--- src/rtl/dmem_pkg.sv ---
// Shared definitions for the data-memory port arbiter and its helpers:
// RV64I load/store func3 codes, FSM and owner encodings, and the hold-register layout.
package dmem_pkg;

    localparam logic [2:0] F3_B  = 3'b000;
    localparam logic [2:0] F3_H  = 3'b001;
    localparam logic [2:0] F3_W  = 3'b010;
    localparam logic [2:0] F3_D  = 3'b011;
    localparam logic [2:0] F3_BU = 3'b100;
    localparam logic [2:0] F3_HU = 3'b101;
    localparam logic [2:0] F3_WU = 3'b110;

    typedef enum logic {
        IDLE = 1'b0,
        BUSY = 1'b1
    } state_e;

    typedef enum logic {
        OWNER_CPU = 1'b0,
        OWNER_DMA = 1'b1
    } owner_e;

    // Everything the BUSY cycle needs to finish the access without the requester.
    typedef struct packed {
        owner_e      owner;
        logic        we;
        logic [63:0] addr;
        logic [63:0] wdata;
        logic [2:0]  func3;
        logic        err;
    } hold_t;

endpackage

--- src/rtl/dmem_port_arbiter_if.sv ---
// One requester-side data-memory port: request fields from the requester,
// grant/completion/result back from the arbiter.
interface dmem_port_arbiter_if;

    logic        req;
    logic        we;
    logic [63:0] addr;
    logic [63:0] wdata;
    logic [2:0]  func3;
    logic        gnt;
    logic        done;
    logic        err;
    logic [63:0] rdata;

    modport master (
        output req, we, addr, wdata, func3,
        input  gnt, done, err, rdata
    );

    modport slave (
        input  req, we, addr, wdata, func3,
        output gnt, done, err, rdata
    );

endinterface

--- src/rtl/dmem_align_check.sv ---
// Flags RV64I loads/stores that are illegal (bad func3) or not naturally aligned.
// Purely combinational so any memory-side block can reuse it.
module dmem_align_check
    import dmem_pkg::*;
(
    input  logic       we_i,
    input  logic [2:0] func3_i,
    input  logic [2:0] addr_i,
    output logic       err_o
);

    logic illegal;
    logic misaligned;

    // Stores only have signed-size encodings; 3'b111 is never a valid access.
    always_comb begin
        illegal    = 1'b0;
        misaligned = 1'b0;

        if (func3_i == 3'b111) begin
            illegal = 1'b1;
        end else if (we_i && (func3_i == F3_BU || func3_i == F3_HU || func3_i == F3_WU)) begin
            illegal = 1'b1;
        end

        case (func3_i)
            F3_B, F3_BU: misaligned = 1'b0;
            F3_H, F3_HU: misaligned = addr_i[0];
            F3_W, F3_WU: misaligned = (addr_i[1:0] != 2'b00);
            F3_D:        misaligned = (addr_i != 3'b000);
            default:     misaligned = 1'b0;
        endcase

        err_o = illegal | misaligned;
    end

endmodule

--- src/rtl/dmem_port_arbiter.sv ---
// Two-requester front end for dmem_top: CPU-priority arbitration with DMA
// anti-starvation, alignment rejection and the grant/BUSY two-cycle access sequence.
module dmem_port_arbiter
    import dmem_pkg::*;
#(
    parameter int unsigned STARVE_MAX = 4
) (
    input  logic               clk,
    input  logic               rst,
    dmem_port_arbiter_if.slave cpu,
    dmem_port_arbiter_if.slave dma,
    output logic               mem_we,
    output logic               mem_re,
    output logic [63:0]        mem_addr,
    output logic [63:0]        mem_wdata,
    output logic [2:0]         mem_func3,
    input  logic [63:0]        mem_rdata
);

    localparam logic [3:0] STARVE_LIM = 4'(STARVE_MAX);

    state_e      state_q, state_d;
    logic [3:0]  starve_q, starve_d;
    hold_t       hold_q, hold_d;
    logic [63:0] cpu_rdata_q, cpu_rdata_d;
    logic [63:0] dma_rdata_q, dma_rdata_d;

    logic        cpu_gnt, dma_gnt, grant, busy, dma_force;
    logic        g_we, g_err;
    logic [63:0] g_addr, g_wdata;
    logic [2:0]  g_func3;
    logic        held_load_ok;

    // DMA wins only when the CPU is idle or the CPU has used up its starve allowance.
    always_comb begin
        busy      = (state_q == BUSY) && !rst;
        dma_force = dma.req && (starve_q == STARVE_LIM);
        cpu_gnt   = (state_q == IDLE) && !rst && cpu.req && !dma_force;
        dma_gnt   = (state_q == IDLE) && !rst && dma.req && (!cpu.req || dma_force);
        grant     = cpu_gnt | dma_gnt;

        g_we      = cpu.we;
        g_addr    = cpu.addr;
        g_wdata   = cpu.wdata;
        g_func3   = cpu.func3;
        if (dma_gnt) begin
            g_we    = dma.we;
            g_addr  = dma.addr;
            g_wdata = dma.wdata;
            g_func3 = dma.func3;
        end
    end

    dmem_align_check u_align_check (
        .we_i    (g_we),
        .func3_i (g_func3),
        .addr_i  (g_addr[2:0]),
        .err_o   (g_err)
    );

    always_comb begin
        state_d      = state_q;
        starve_d     = starve_q;
        hold_d       = hold_q;
        cpu_rdata_d  = cpu_rdata_q;
        dma_rdata_d  = dma_rdata_q;
        held_load_ok = !hold_q.we && !hold_q.err;

        mem_we    = grant && g_we && !g_err;
        mem_re    = busy && held_load_ok;
        mem_addr  = hold_q.addr;
        mem_wdata = hold_q.wdata;
        mem_func3 = hold_q.func3;

        if (rst) begin
            mem_addr  = '0;
            mem_wdata = '0;
            mem_func3 = '0;
        end else if (grant) begin
            mem_addr  = g_addr;
            mem_wdata = g_wdata;
            mem_func3 = g_func3;
        end

        case (state_q)
            IDLE: begin
                if (grant) begin
                    hold_d.owner = dma_gnt ? OWNER_DMA : OWNER_CPU;
                    hold_d.we    = g_we;
                    hold_d.addr  = g_addr;
                    hold_d.wdata = g_wdata;
                    hold_d.func3 = g_func3;
                    hold_d.err   = g_err;
                    state_d      = BUSY;
                end
            end
            BUSY: begin
                state_d = IDLE;
                if (held_load_ok && hold_q.owner == OWNER_CPU) begin
                    cpu_rdata_d = mem_rdata;
                end
                if (held_load_ok && hold_q.owner == OWNER_DMA) begin
                    dma_rdata_d = mem_rdata;
                end
            end
            default: state_d = IDLE;
        endcase

        // Counts CPU wins against a waiting DMA; any DMA idle cycle forgives the debt.
        if (!dma.req || dma_gnt) begin
            starve_d = '0;
        end else if (cpu_gnt && starve_q < STARVE_LIM) begin
            starve_d = starve_q + 4'd1;
        end
    end

    always_ff @(posedge clk) begin
        if (rst) begin
            state_q     <= IDLE;
            starve_q    <= '0;
            hold_q      <= '0;
            cpu_rdata_q <= '0;
            dma_rdata_q <= '0;
        end else begin
            state_q     <= state_d;
            starve_q    <= starve_d;
            hold_q      <= hold_d;
            cpu_rdata_q <= cpu_rdata_d;
            dma_rdata_q <= dma_rdata_d;
        end
    end

    assign cpu.gnt   = cpu_gnt;
    assign dma.gnt   = dma_gnt;
    assign cpu.done  = busy && (hold_q.owner == OWNER_CPU);
    assign dma.done  = busy && (hold_q.owner == OWNER_DMA);
    assign cpu.err   = busy && (hold_q.owner == OWNER_CPU) && hold_q.err;
    assign dma.err   = busy && (hold_q.owner == OWNER_DMA) && hold_q.err;
    assign cpu.rdata = cpu_rdata_q;
    assign dma.rdata = dma_rdata_q;

endmodule

--- src/flat_wrapper.sv ---
// flat-port wrapper written by rule: the top's interface ports become plain ports
module dmem_port_arbiter_flat import dmem_pkg::*;
#(
    parameter int unsigned STARVE_MAX = 4
)
  (clk, rst, mem_we, mem_re, mem_addr, mem_wdata, mem_func3, mem_rdata, cpu_req, cpu_we, cpu_addr, cpu_wdata, cpu_func3, cpu_gnt, cpu_done, cpu_err, cpu_rdata, dma_req, dma_we, dma_addr, dma_wdata, dma_func3, dma_gnt, dma_done, dma_err, dma_rdata);
  dmem_port_arbiter_if cpu_i ();
  dmem_port_arbiter_if dma_i ();
  input  logic clk;
  input  logic rst;
  output logic mem_we;
  output logic mem_re;
  output logic [63:0] mem_addr;
  output logic [63:0] mem_wdata;
  output logic [2:0] mem_func3;
  input  logic [63:0] mem_rdata;
  input wire logic [$bits(cpu_i.req)-1:0] cpu_req;
  input wire logic [$bits(cpu_i.we)-1:0] cpu_we;
  input wire logic [$bits(cpu_i.addr)-1:0] cpu_addr;
  input wire logic [$bits(cpu_i.wdata)-1:0] cpu_wdata;
  input wire logic [$bits(cpu_i.func3)-1:0] cpu_func3;
  output wire logic [$bits(cpu_i.gnt)-1:0] cpu_gnt;
  output wire logic [$bits(cpu_i.done)-1:0] cpu_done;
  output wire logic [$bits(cpu_i.err)-1:0] cpu_err;
  output wire logic [$bits(cpu_i.rdata)-1:0] cpu_rdata;
  input wire logic [$bits(dma_i.req)-1:0] dma_req;
  input wire logic [$bits(dma_i.we)-1:0] dma_we;
  input wire logic [$bits(dma_i.addr)-1:0] dma_addr;
  input wire logic [$bits(dma_i.wdata)-1:0] dma_wdata;
  input wire logic [$bits(dma_i.func3)-1:0] dma_func3;
  output wire logic [$bits(dma_i.gnt)-1:0] dma_gnt;
  output wire logic [$bits(dma_i.done)-1:0] dma_done;
  output wire logic [$bits(dma_i.err)-1:0] dma_err;
  output wire logic [$bits(dma_i.rdata)-1:0] dma_rdata;
  assign cpu_i.req = cpu_req;
  assign cpu_i.we = cpu_we;
  assign cpu_i.addr = cpu_addr;
  assign cpu_i.wdata = cpu_wdata;
  assign cpu_i.func3 = cpu_func3;
  assign cpu_gnt = cpu_i.gnt;
  assign cpu_done = cpu_i.done;
  assign cpu_err = cpu_i.err;
  assign cpu_rdata = cpu_i.rdata;
  assign dma_i.req = dma_req;
  assign dma_i.we = dma_we;
  assign dma_i.addr = dma_addr;
  assign dma_i.wdata = dma_wdata;
  assign dma_i.func3 = dma_func3;
  assign dma_gnt = dma_i.gnt;
  assign dma_done = dma_i.done;
  assign dma_err = dma_i.err;
  assign dma_rdata = dma_i.rdata;
  dmem_port_arbiter #(.STARVE_MAX(STARVE_MAX)) u_core (.clk(clk), .rst(rst), .cpu(cpu_i), .dma(dma_i), .mem_we(mem_we), .mem_re(mem_re), .mem_addr(mem_addr), .mem_wdata(mem_wdata), .mem_func3(mem_func3), .mem_rdata(mem_rdata));
endmodule
--- config.mk ---
export PLATFORM = ihp-sg13g2
export DESIGN_NAME = dmem_port_arbiter_flat
export DESIGN_NICKNAME = d
export VERILOG_FILES = /design/src/rtl/dmem_pkg.sv /design/src/rtl/dmem_port_arbiter_if.sv /design/src/rtl/dmem_align_check.sv /design/src/rtl/dmem_port_arbiter.sv /design/src/flat_wrapper.sv
export SDC_FILE = /design/constraint.sdc
export NUM_CORES = 1
export LEC_CHECK = 0
export BUFFER_PORTS_ARGS = -buffer_cell sg13g2_buf_4
export CAP_MARGIN = 10
export CELL_PAD_IN_SITES_DETAIL_PLACEMENT = 1
export CELL_PAD_IN_SITES_GLOBAL_PLACEMENT = 2
export CORE_MARGIN = 18
export CORE_UTILIZATION = 30
export DETAILED_ROUTE_END_ITERATION = 16
export PLACE_DENSITY_LB_ADDON = 0.1
export SYNTH_ARGS = -nofsm -noshare
export SYNTH_HDL_FRONTEND = slang
export SYNTH_SLANG_ARGS = --single-unit
--- constraint.sdc ---
create_clock -name clk -period 2.4 [get_ports clk]
set_input_delay 0.72 -clock clk [delete_from_list [all_inputs] [get_ports clk]]
set_output_delay 0.72 -clock clk [all_outputs]
set_load 0.01 [all_outputs]
==> flow_metrics.env, run 1 <==
export IMPL_cts_tree="built"
export IMPL_holdWs_ns=0.299
export IMPL_cts_htree_levels=3
export IMPL_wl_per_cell_um=30.8
export IMPL_core_mm2=0.0767
export IMPL_tapCellCount=0
export IMPL_dpl_cell_area_mm2=0.0372
export IMPL_crit_type="in -> reg"
export IMPL_fillCellCount=5168
export IMPL_slowest_delay_ns=0.14
export IMPL_clock_latency_ns=0.27
export IMPL_synth_ff_type="dfrbpq_1"
export IMPL_design_area_mm2=0.0460
export IMPL_p_leak_uw=2.01
export IMPL_die_area_mm2=0.0987
export IMPL_synthCells=1480
export IMPL_crit_fanout=8
export IMPL_cts_root_buf="buf_16"
export IMPL_die_h_um=314
export IMPL_synth_seq_area_share=0.563
export IMPL_cts_buffers=43
export IMPL_powerDensity_mw_per_mm2=283
export IMPL_path_common_cell="buf_1"
export IMPL_ys_warn_count=1
export IMPL_grt_max_degree=9
export IMPL_drive_gt1_frac=0.360
export IMPL_status="finished, violations left"
export IMPL_grt_usage=0.117
export IMPL_clkTransAtPathRegs_ns=0.03
export IMPL_arrival_ns=2.81
export IMPL_globalRouteOverflowTotal=0
export IMPL_setup_slack_ns=-0.252
export IMPL_first_pass_iters=4
export IMPL_finalCritPeriodShare=1.10
export IMPL_fin_tns_setup_ns=-13.32
export IMPL_clockBufferDepth=3
export IMPL_skew_ns=0.00570
export IMPL_setup_worst_path_end_class="flop"
export IMPL_rows=73
export IMPL_layout_nets=3454
export IMPL_vias=16100
export IMPL_tightest_slew_ns=0.405
export IMPL_final_common_cell="buf_1"
export IMPL_synth_seq_cells=267
export IMPL_antenna_found_initial=0
export IMPL_num_io_pins=599
export IMPL_worst_endpoint_required_ns=2.56
export IMPL_grt_pass1_wl_mm=132
export IMPL_clock_sinks=267
export IMPL_n_antenna_cell=0
export IMPL_yosys_cell_types_count=25
export IMPL_mostFrequentLayoutCells="buf_1 (684), buf_4 (602), dfrbpq_1 (267), tiehi (267), nand2_1 (258)"
export IMPL_gp_congestion=0.612
export IMPL_grt_pass1_vias=16900
export IMPL_vias_per_cell=5.16
export IMPL_areaGrowthSynthToFinish_pct=98.3
export IMPL_syn_area_per_cell_um2=15.7
export IMPL_dieWidth_um=314
export IMPL_start_util=0.303
export IMPL_grt_setup_unrepaired="true"
export IMPL_dr_first_iter_drc_count=803
export IMPL_critPathLaunchType="input pin"
export IMPL_violations="negative setup slack"
export IMPL_syn_cell_area_mm2=0.0232
export IMPL_ir_drop_mv=13.0
export IMPL_fin_crit_ns=2.65
export IMPL_hold_path_class="reg -> reg"
export IMPL_drv_slew=0
export IMPL_drt_antenna_violating_nets=0
export IMPL_wirelength_mm=96.4
export IMPL_maxSlewHeadroom=0.839
export IMPL_max_cap_viol_count=0
export IMPL_max_freq_mhz=377
export IMPL_drc=0
export IMPL_dp_final_hpwl_mm=69.6
export IMPL_drv_fanout=0
export IMPL_dp_cells=2708
export IMPL_numPortBuffers=598
export IMPL_setup_viol=139
export IMPL_total_power_uw=13000
export IMPL_cp_slowest_cell="a21o_1"
export IMPL_finalHoldViolations=0
export IMPL_final_cells=3127
-- what timing repair did --
item / CTS / global route
gates cloned: 0 / 0
pin swaps: 137 / 137
setup buffers: 293 / 142
setup endpoints to repair: 136 / 147
gates resized for setup: 298 / 243
hold buffers: 0 / 0
-- cell usage after synthesis, types with 2 or more instances --
master | n | area share
nand4_1 | 3 | 0.0014
o21ai_1 | 144 | 0.056
nand3_1 | 5 | 0.0020
nor2b_1 | 5 | 0.0020
buf_1 | 49 | 0.015
nand2_1 | 260 | 0.081
buf_2 | 37 | 0.014
and2_1 | 5 | 0.0020
a21oi_1 | 148 | 0.058
nand3b_1 | 6 | 0.0033
dfrbpq_1 | 267 | 0.56
nor3_1 | 249 | 0.097
inv_1 | 6 | 0.0014
buf_4 | 17 | 0.011
xor2_1 | 2 | 0.0013
buf_8 | 3 | 0.0030
a21o_1 | 4 | 0.0022
nor2_1 | 263 | 0.082
-- metrics by stage --
| stage | worst slack, ns | util |
|---|---|---|
| 2_1_floorplan | 0.0744 | - |
| 3_3_place_gp | -0.282 | 0.486 |
| 3_5_place_dp | -0.299 | 0.486 |
| 4_1_cts | -0.133 | 0.569 |
| 5_1_grt | -0.353 | 0.600 |
| 6_report | -0.252 | 0.600 |
-- kinds of logic (layout without fill, tap and decap cells) --
group	after synthesis	in the layout	share of synthesized area
xor gates and xnor gates	2	2	0.00125
other	1	267	0.000313
AOI/OAI and AO/OA	297	297	0.117
buffers and inverters	113	1494	0.0452
and+or+nand+nor	800	800	0.273
DFF	267	267	0.563
-- sequential cells by signal, summed over array words and instances, names as in the netlist --
signal	count
u_core.starve_q	4
u_core.dma.rdata	64
u_core.cpu.rdata	64
u_core.state_q	1
u_core.hold_q	134
-- path summary, 6_finish.rpt --
check	start	endpoint	slack, ns	cells after the start
worst max-delay path	rst	u_core.hold_q[21]	-0.25	27
worst max register to register	u_core.state_q	u_core.hold_q[21]	0.02	26
worst min register to register	u_core.dma.rdata[39]	u_core.dma.rdata[39]	0.30	2
worst min-delay path	u_core.dma.rdata[39]	u_core.dma.rdata[39]	0.30	2
-- critical path, delay by kind of cell --
kind                   cells  cell delay [ns]
AND/OR/NAND/NOR            4             0.25
AO/OA/AOI/OAI              1             0.14
buffers and inverters     22             1.69
-- layout make-up --
type,count,area (um2),area share
repair buffers,1437,18100,0.392
flip-flops and latches,267,13100,0.284
multi-input cells,1099,10600,0.231
clock buffers,50,2270,0.0493
tie cells,267,1940,0.0421
inverters,7,52.6,0.00114
-- per-layer routing --
| metal | GRT usage | vias to the layer above | wire, um |
|---|---|---|---|
| Metal5 | 0 | - | 0 |
| Metal4 | 0.00895 | 0 | 3990 |
| Metal3 | 0.177 | 317 | 39300 |
| Metal2 | 0.296 | 7576 | 53000 |
| Metal1 | - | 8247 | - |
-- report_power, final --
part	total [uW]	internal, uW	switching (uW)
Clock	4510	3030	1480
Combinational	2100	1170	924
Sequential	6420	6350	68.0
Power figures use the tool's default switching activity.
==> run 2, diff against run 1 <==
--- a/config.mk
+++ b/config.mk
@@ -5,13 +5,13 @@
 export SDC_FILE = /design/constraint.sdc
 export NUM_CORES = 1
 export LEC_CHECK = 0
-export BUFFER_PORTS_ARGS = -buffer_cell sg13g2_buf_4
 export CAP_MARGIN = 10
 export CELL_PAD_IN_SITES_DETAIL_PLACEMENT = 1
 export CELL_PAD_IN_SITES_GLOBAL_PLACEMENT = 2
 export CORE_MARGIN = 18
-export CORE_UTILIZATION = 30
+export CORE_UTILIZATION = 38
 export DETAILED_ROUTE_END_ITERATION = 16
+export DONT_BUFFER_PORTS = 1
 export PLACE_DENSITY_LB_ADDON = 0.1
 export SYNTH_ARGS = -nofsm -noshare
 export SYNTH_HDL_FRONTEND = slang
==> run 2 against run 1 <==
Largest power group unchanged. Combinational power is 32% lower. The run still ends with negative setup slack unresolved. Wire length is 8.7% lower. Final cell count is 18% lower. Critical endpoint is now u_core.hold_q[46]. Fmax is 1.5% higher. Sequential power hardly changed. Sequential share of layout area is 6.5 points higher. Global-route usage is 1.1 points higher. Register-to-register slack worse by 0.04 ns. Hold slack better by 0.017 ns.
==> flow_metrics.env, run 2 (synthesis results as in run 1) <==
export IMPL_layout_nets=2895
export IMPL_hold_path_class="reg -> reg"
export IMPL_areaGrowthSynthToFinish_pct=61.3
export IMPL_gp_congestion=0.626
export IMPL_worst_endpoint_required_ns=2.59
export IMPL_globalRouteOverflowTotal=0
export IMPL_tightest_slew_ns=0.361
export IMPL_max_cap_viol_count=0
export IMPL_critPathLaunchType="input pin"
export IMPL_final_cells=2568
export IMPL_num_io_pins=599
export IMPL_n_antenna_cell=0
export IMPL_p_leak_uw=1.46
export IMPL_arrival_ns=2.80
export IMPL_skew_ns=0.00832
export IMPL_slowest_delay_ns=0.12
export IMPL_numPortBuffers=0
export IMPL_wl_per_cell_um=34.2
export IMPL_die_area_mm2=0.0802
export IMPL_finalCritPeriodShare=1.09
export IMPL_grt_setup_unrepaired="true"
export IMPL_grt_pass1_wl_mm=117
export IMPL_dp_final_hpwl_mm=60.4
export IMPL_clockBufferDepth=3
export IMPL_clock_latency_ns=0.31
export IMPL_drt_antenna_violating_nets=0
export IMPL_grt_pass1_vias=14400
export IMPL_fin_crit_ns=2.61
export IMPL_largest_reg_flops=134
export IMPL_grt_usage=0.128
export IMPL_grt_max_degree=131
export IMPL_clock_sinks=267
export IMPL_wirelength_mm=87.9
export IMPL_dieWidth_um=283
export IMPL_path_common_cell="buf_1"
export IMPL_holdWs_ns=0.316
export IMPL_crit_type="in -> reg"
export IMPL_powerDensity_mw_per_mm2=322
export IMPL_cp_slowest_cell="buf_8"
export IMPL_drc=0
export IMPL_setup_worst_path_end_class="flop"
export IMPL_dp_cells=2233
export IMPL_drive_gt1_frac=0.251
export IMPL_dr_first_iter_drc_count=1047
export IMPL_cts_buffers=43
export IMPL_antenna_found_initial=0
export IMPL_crit_fanout=130
export IMPL_fillCellCount=4013
export IMPL_max_freq_mhz=383
export IMPL_vias_per_cell=5.73
export IMPL_clkTransAtPathRegs_ns=0.03
export IMPL_vias=14700
export IMPL_die_h_um=283
export IMPL_drv_fanout=0
export IMPL_cts_htree_levels=3
export IMPL_setup_viol=134
export IMPL_cts_tree="built"
export IMPL_core_mm2=0.0606
export IMPL_final_common_cell="buf_1"
export IMPL_drv_slew=0
export IMPL_mostFrequentLayoutCells="buf_1 (578), dfrbpq_1 (267), tiehi (267), nand2_1 (259), nor2_2 (202)"
export IMPL_violations="negative setup slack"
export IMPL_ir_drop_mv=12.2
export IMPL_status="finished, violations left"
export IMPL_setup_slack_ns=-0.213
export IMPL_tapCellCount=0
export IMPL_finalHoldViolations=0
export IMPL_cts_root_buf="buf_8"
export IMPL_first_pass_iters=5
export IMPL_regMostFlops="u_core.hold_q"
export IMPL_start_util=0.383
export IMPL_maxSlewHeadroom=0.856
export IMPL_rows=65
[run 2: changes by cell type in the layout (fill, tap and decap cells not counted), moves of 2 or more]
cell / delta
buf_16: -7
nor3_2: -25
nor3_1: +25
a21oi_1: +2
buf_1: -106
buf_4: -591
buf_2: +148
a21oi_2: -2
buf_8: -3
[run 2: what timing repair did]
action / 4_1_cts / 5_1_grt
pin swaps: 117 / 148
endpoints found under the setup margin: 132 / 145
resized for setup: 251 / 272
hold endpoints to repair: 0 / 0
hold buffers: 0 / 0
setup buffers: 238 / 134
[run 2: metal layers]
metal / up-vias / part of all wire / global-route usage / wire length [um]
Metal5: - / 0.00013 / 0 / 11
Metal4: 2 / 0.047 / 0.00360 / 4160
Metal3: 431 / 0.40 / 0.185 / 34800
Metal2: 7134 / 0.56 / 0.341 / 48900
Metal1: 7139 / - / - / -
[run 2: final timing paths]
kind	start	endpoint	slack, ns	cells after the start
worst max-delay path	rst	u_core.hold_q[46]	-0.21	25
worst min-delay path	u_core.starve_q[2]	u_core.starve_q[2]	0.32	2
worst max register to register	u_core.state_q	u_core.hold_q[46]	-0.02	25
worst min register to register	u_core.starve_q[2]	u_core.starve_q[2]	0.32	2
[run 2: per-stage QoR]
step / total power (uW) / worst slack (ns) / cell area [um2] / setup TNS, ns / util
finish: 12100 / -0.213 / 37500 / -15.31 / 0.618
global placement: 7430 / -0.329 / 29500 / -19.59 / 0.487
global route: 12400 / -0.447 / 37500 / -41.08 / 0.618
CTS: 11800 / -0.168 / 35100 / -13.96 / 0.579
floorplan: 6960 / 0.0744 / 25200 / 0 / -
detailed placement: 7460 / -0.366 / 29500 / -23.52 / 0.487
[run 2: cell type report]
class                           instances  area (um2)  share of cell area
Multi-Input combinational cell       1099       10400               0.279
Clock buffer                           50        2070              0.0553
Timing Repair Buffer                  878        9860               0.263
Sequential cell                       267       13100               0.349
Inverter                                7        63.5             0.00169
Tie cell                              267        1940              0.0517
[run 2: power breakdown]
part	internal, uW	switching [uW]
combinational	699	730
sequential	6350	102
clock	2750	1430
[run 2: critical path: cells and delay by family]
| family | cells | cell delay, ns |
|---|---|---|
| simple gates | 5 | 0.40 |
| buf+inv | 20 | 1.65 |
==> run 3, diff against run 2 <==
--- a/config.mk
+++ b/config.mk
@@ -12,6 +12,7 @@
 export CORE_UTILIZATION = 38
 export DETAILED_ROUTE_END_ITERATION = 16
 export DONT_BUFFER_PORTS = 1
+export GPL_TIMING_DRIVEN = 0
 export PLACE_DENSITY_LB_ADDON = 0.1
 export SYNTH_ARGS = -nofsm -noshare
 export SYNTH_HDL_FRONTEND = slang
==> run 3 against run 2 <==
The run still ends with negative setup slack unresolved. Wire length fell by 6.8%. Non-clock buffer count fell by 316. Critical path depth fell by 14. Combinational power fell by 10%. Sequential share of layout area rose by 2.6 points. Total power fell by 1.3%. First-iteration DRC count fell by 23%.
==> flow_metrics.env, run 3 (synthesis results as in run 1) <==
export IMPL_status="finished, violations left"
export IMPL_violations="negative setup slack"
export IMPL_vias=12900
export IMPL_tapCellCount=0
export IMPL_mostFrequentLayoutCells="buf_1 (410), dfrbpq_1 (267), tiehi (267), nand2_1 (260), nor2_2 (182)"
export IMPL_drv_fanout=0
export IMPL_first_pass_iters=5
export IMPL_hold_start="u_core.starve_q[2]"
export IMPL_crit_fanout=8
export IMPL_drc=0
export IMPL_metal3_length_mm=33.6
export IMPL_skew_ns=0.00997
export IMPL_dr_first_iter_drc_count=808
export IMPL_drt_antenna_violating_nets=0
export IMPL_start_util=0.383
export IMPL_ir_drop_mv=8.40
export IMPL_regMostFlops="u_core.hold_q"
export IMPL_crit_type="in -> out"
export IMPL_globalRouteOverflowTotal=0
export IMPL_cts_buffers=43
export IMPL_metal2Wirelength_mm=45.7
export IMPL_clockBufferDepth=3
export IMPL_fin_tns_setup_ns=-12.10
export IMPL_p_leak_uw=1.65
export IMPL_r2r_start="u_core.starve_q[0]"
export IMPL_dp_slack_ns=-0.971
export IMPL_powerDensity_mw_per_mm2=341
export IMPL_grt_usage=0.129
export IMPL_grt_max_degree=9
export IMPL_tightest_slew_ns=0.299
export IMPL_setup_slack_ns=-0.184
export IMPL_areaGrowthSynthToFinish_pct=50.2
export IMPL_fin_crit_ns=2.58
export IMPL_route_metal4_wl_mm=2.70
export IMPL_setup_viol=127
export IMPL_finalHoldViolations=0
export IMPL_max_cap_viol_count=0
export IMPL_cts_htree_levels=3
export IMPL_wl_per_cell_um=36.4
export IMPL_die_h_um=283
export IMPL_vias_per_cell=5.75
export IMPL_dieWidth_um=283
export IMPL_core_mm2=0.0606
export IMPL_grt_pass1_wl_mm=115
export IMPL_max_freq_mhz=387
export IMPL_critPathLaunchType="input pin"
export IMPL_die_area_mm2=0.0802
export IMPL_layout_nets=2579
export IMPL_arrival_ns=1.86
export IMPL_hold_path_class="reg -> reg"
export IMPL_finalCritPeriodShare=1.08
export IMPL_clock_sinks=267
export IMPL_wirelength_mm=82.0
export IMPL_dp_final_hpwl_mm=60.3
export IMPL_grt_setup_unrepaired="true"
export IMPL_setup_worst_path_end_class="primary output"
export IMPL_worst_endpoint_required_ns=1.68
export IMPL_gp_congestion=0.617
export IMPL_clkTransAtPathRegs_ns=0.03
export IMPL_cts_root_buf="buf_8"
export IMPL_num_io_pins=599
export IMPL_antenna_found_initial=0
export IMPL_crit_path_start="rst"
export IMPL_drv_slew=0
export IMPL_final_common_cell="buf_1"
export IMPL_cts_tree="built"
export IMPL_drive_gt1_frac=0.237
export IMPL_maxSlewHeadroom=0.881
export IMPL_fillCellCount=3923
export IMPL_n_antenna_cell=0
export IMPL_grt_pass1_vias=13500
export IMPL_rows=65
export IMPL_largest_reg_flops=134
export IMPL_ctsHoldBuffers=0
export IMPL_numPortBuffers=0
export IMPL_clock_latency_ns=0.31
-- run 3: cell types whose count changed in the layout (fill, tap and decap cells not counted), moves of 20 or more --
| cell | previous run | this run |
|---|---|---|
| nor3_2 | 83 | 136 |
| nor2_1 | 62 | 82 |
| nor2_2 | 202 | 182 |
| nor3_1 | 166 | 113 |
| buf_1 | 578 | 410 |
| buf_2 | 174 | 47 |
| buf_8 | 68 | 45 |
-- run 3: where the power goes --
group	internal, uW	total, uW	switching [uW]
clock	2750	4180	1430
combinational	575	1280	702
sequential	6350	6440	95.9
total	9670	11900	2230
-- run 3: through the flow --
stage	std cells	hold slack (ns)	power (uW)	cell area [um2]	util
5_1_grt	2252	0.321	12200	34900	0.575
6_report	2252	0.302	11900	34900	0.575
3_5_place_dp	1848	0.293	7240	25900	0.427
3_3_place_gp	1746	0.291	7180	25200	0.415
4_1_cts	2232	0.302	11800	33800	0.557
2_1_floorplan	1746	0.275	6960	25200	-
-- run 3: critical path, cell delays in order --
cell     delay, ns
buf_16        0.06
nor2_2        0.14
nor2b_2       0.18
buf_8         0.10
buf_16        0.07
buf_16        0.09
buf_16        0.08
buf_16        0.07
o21ai_1       0.09
buf_1         0.10
nor3_2        0.15
-- run 3: layout make-up --
class	count	area [um2]	share of cell area
Buffer	99	1790	0.0514
Tie cell	267	1940	0.0556
Multi-Input combinational cell	1099	10800	0.309
Sequential cell	267	13100	0.375
Clock buffer	50	2070	0.0594
Inverter	7	50.8	0.00146
Timing Repair Buffer	463	5160	0.148
-- run 3: per-layer routing --
layer / share of wire / vias to the layer above / global-route usage
Metal1: - / 6498 / -
Metal2: 0.56 / 6200 / 0.338
Metal3: 0.41 / 241 / 0.188
Metal4: 0.033 / 0 / 0.00732
Metal5: 0 / - / 0
-- run 3: final timing paths --
kind                        endpoint  slack (ns)  cells past startpoint
setup / recovery        mem_wdata[0]       -0.18                     11
hold / removal    u_core.starve_q[2]        0.30                      2
setup reg to reg   u_core.hold_q[39]        0.13                     23
hold reg to reg   u_core.starve_q[2]        0.30                      2
-- run 3: what timing repair did --
item,CTS,global route
gates resized for setup,495,139
pin swaps,149,164
setup buffers,338,113
endpoints found under the setup margin,132,148
cloned,0,0
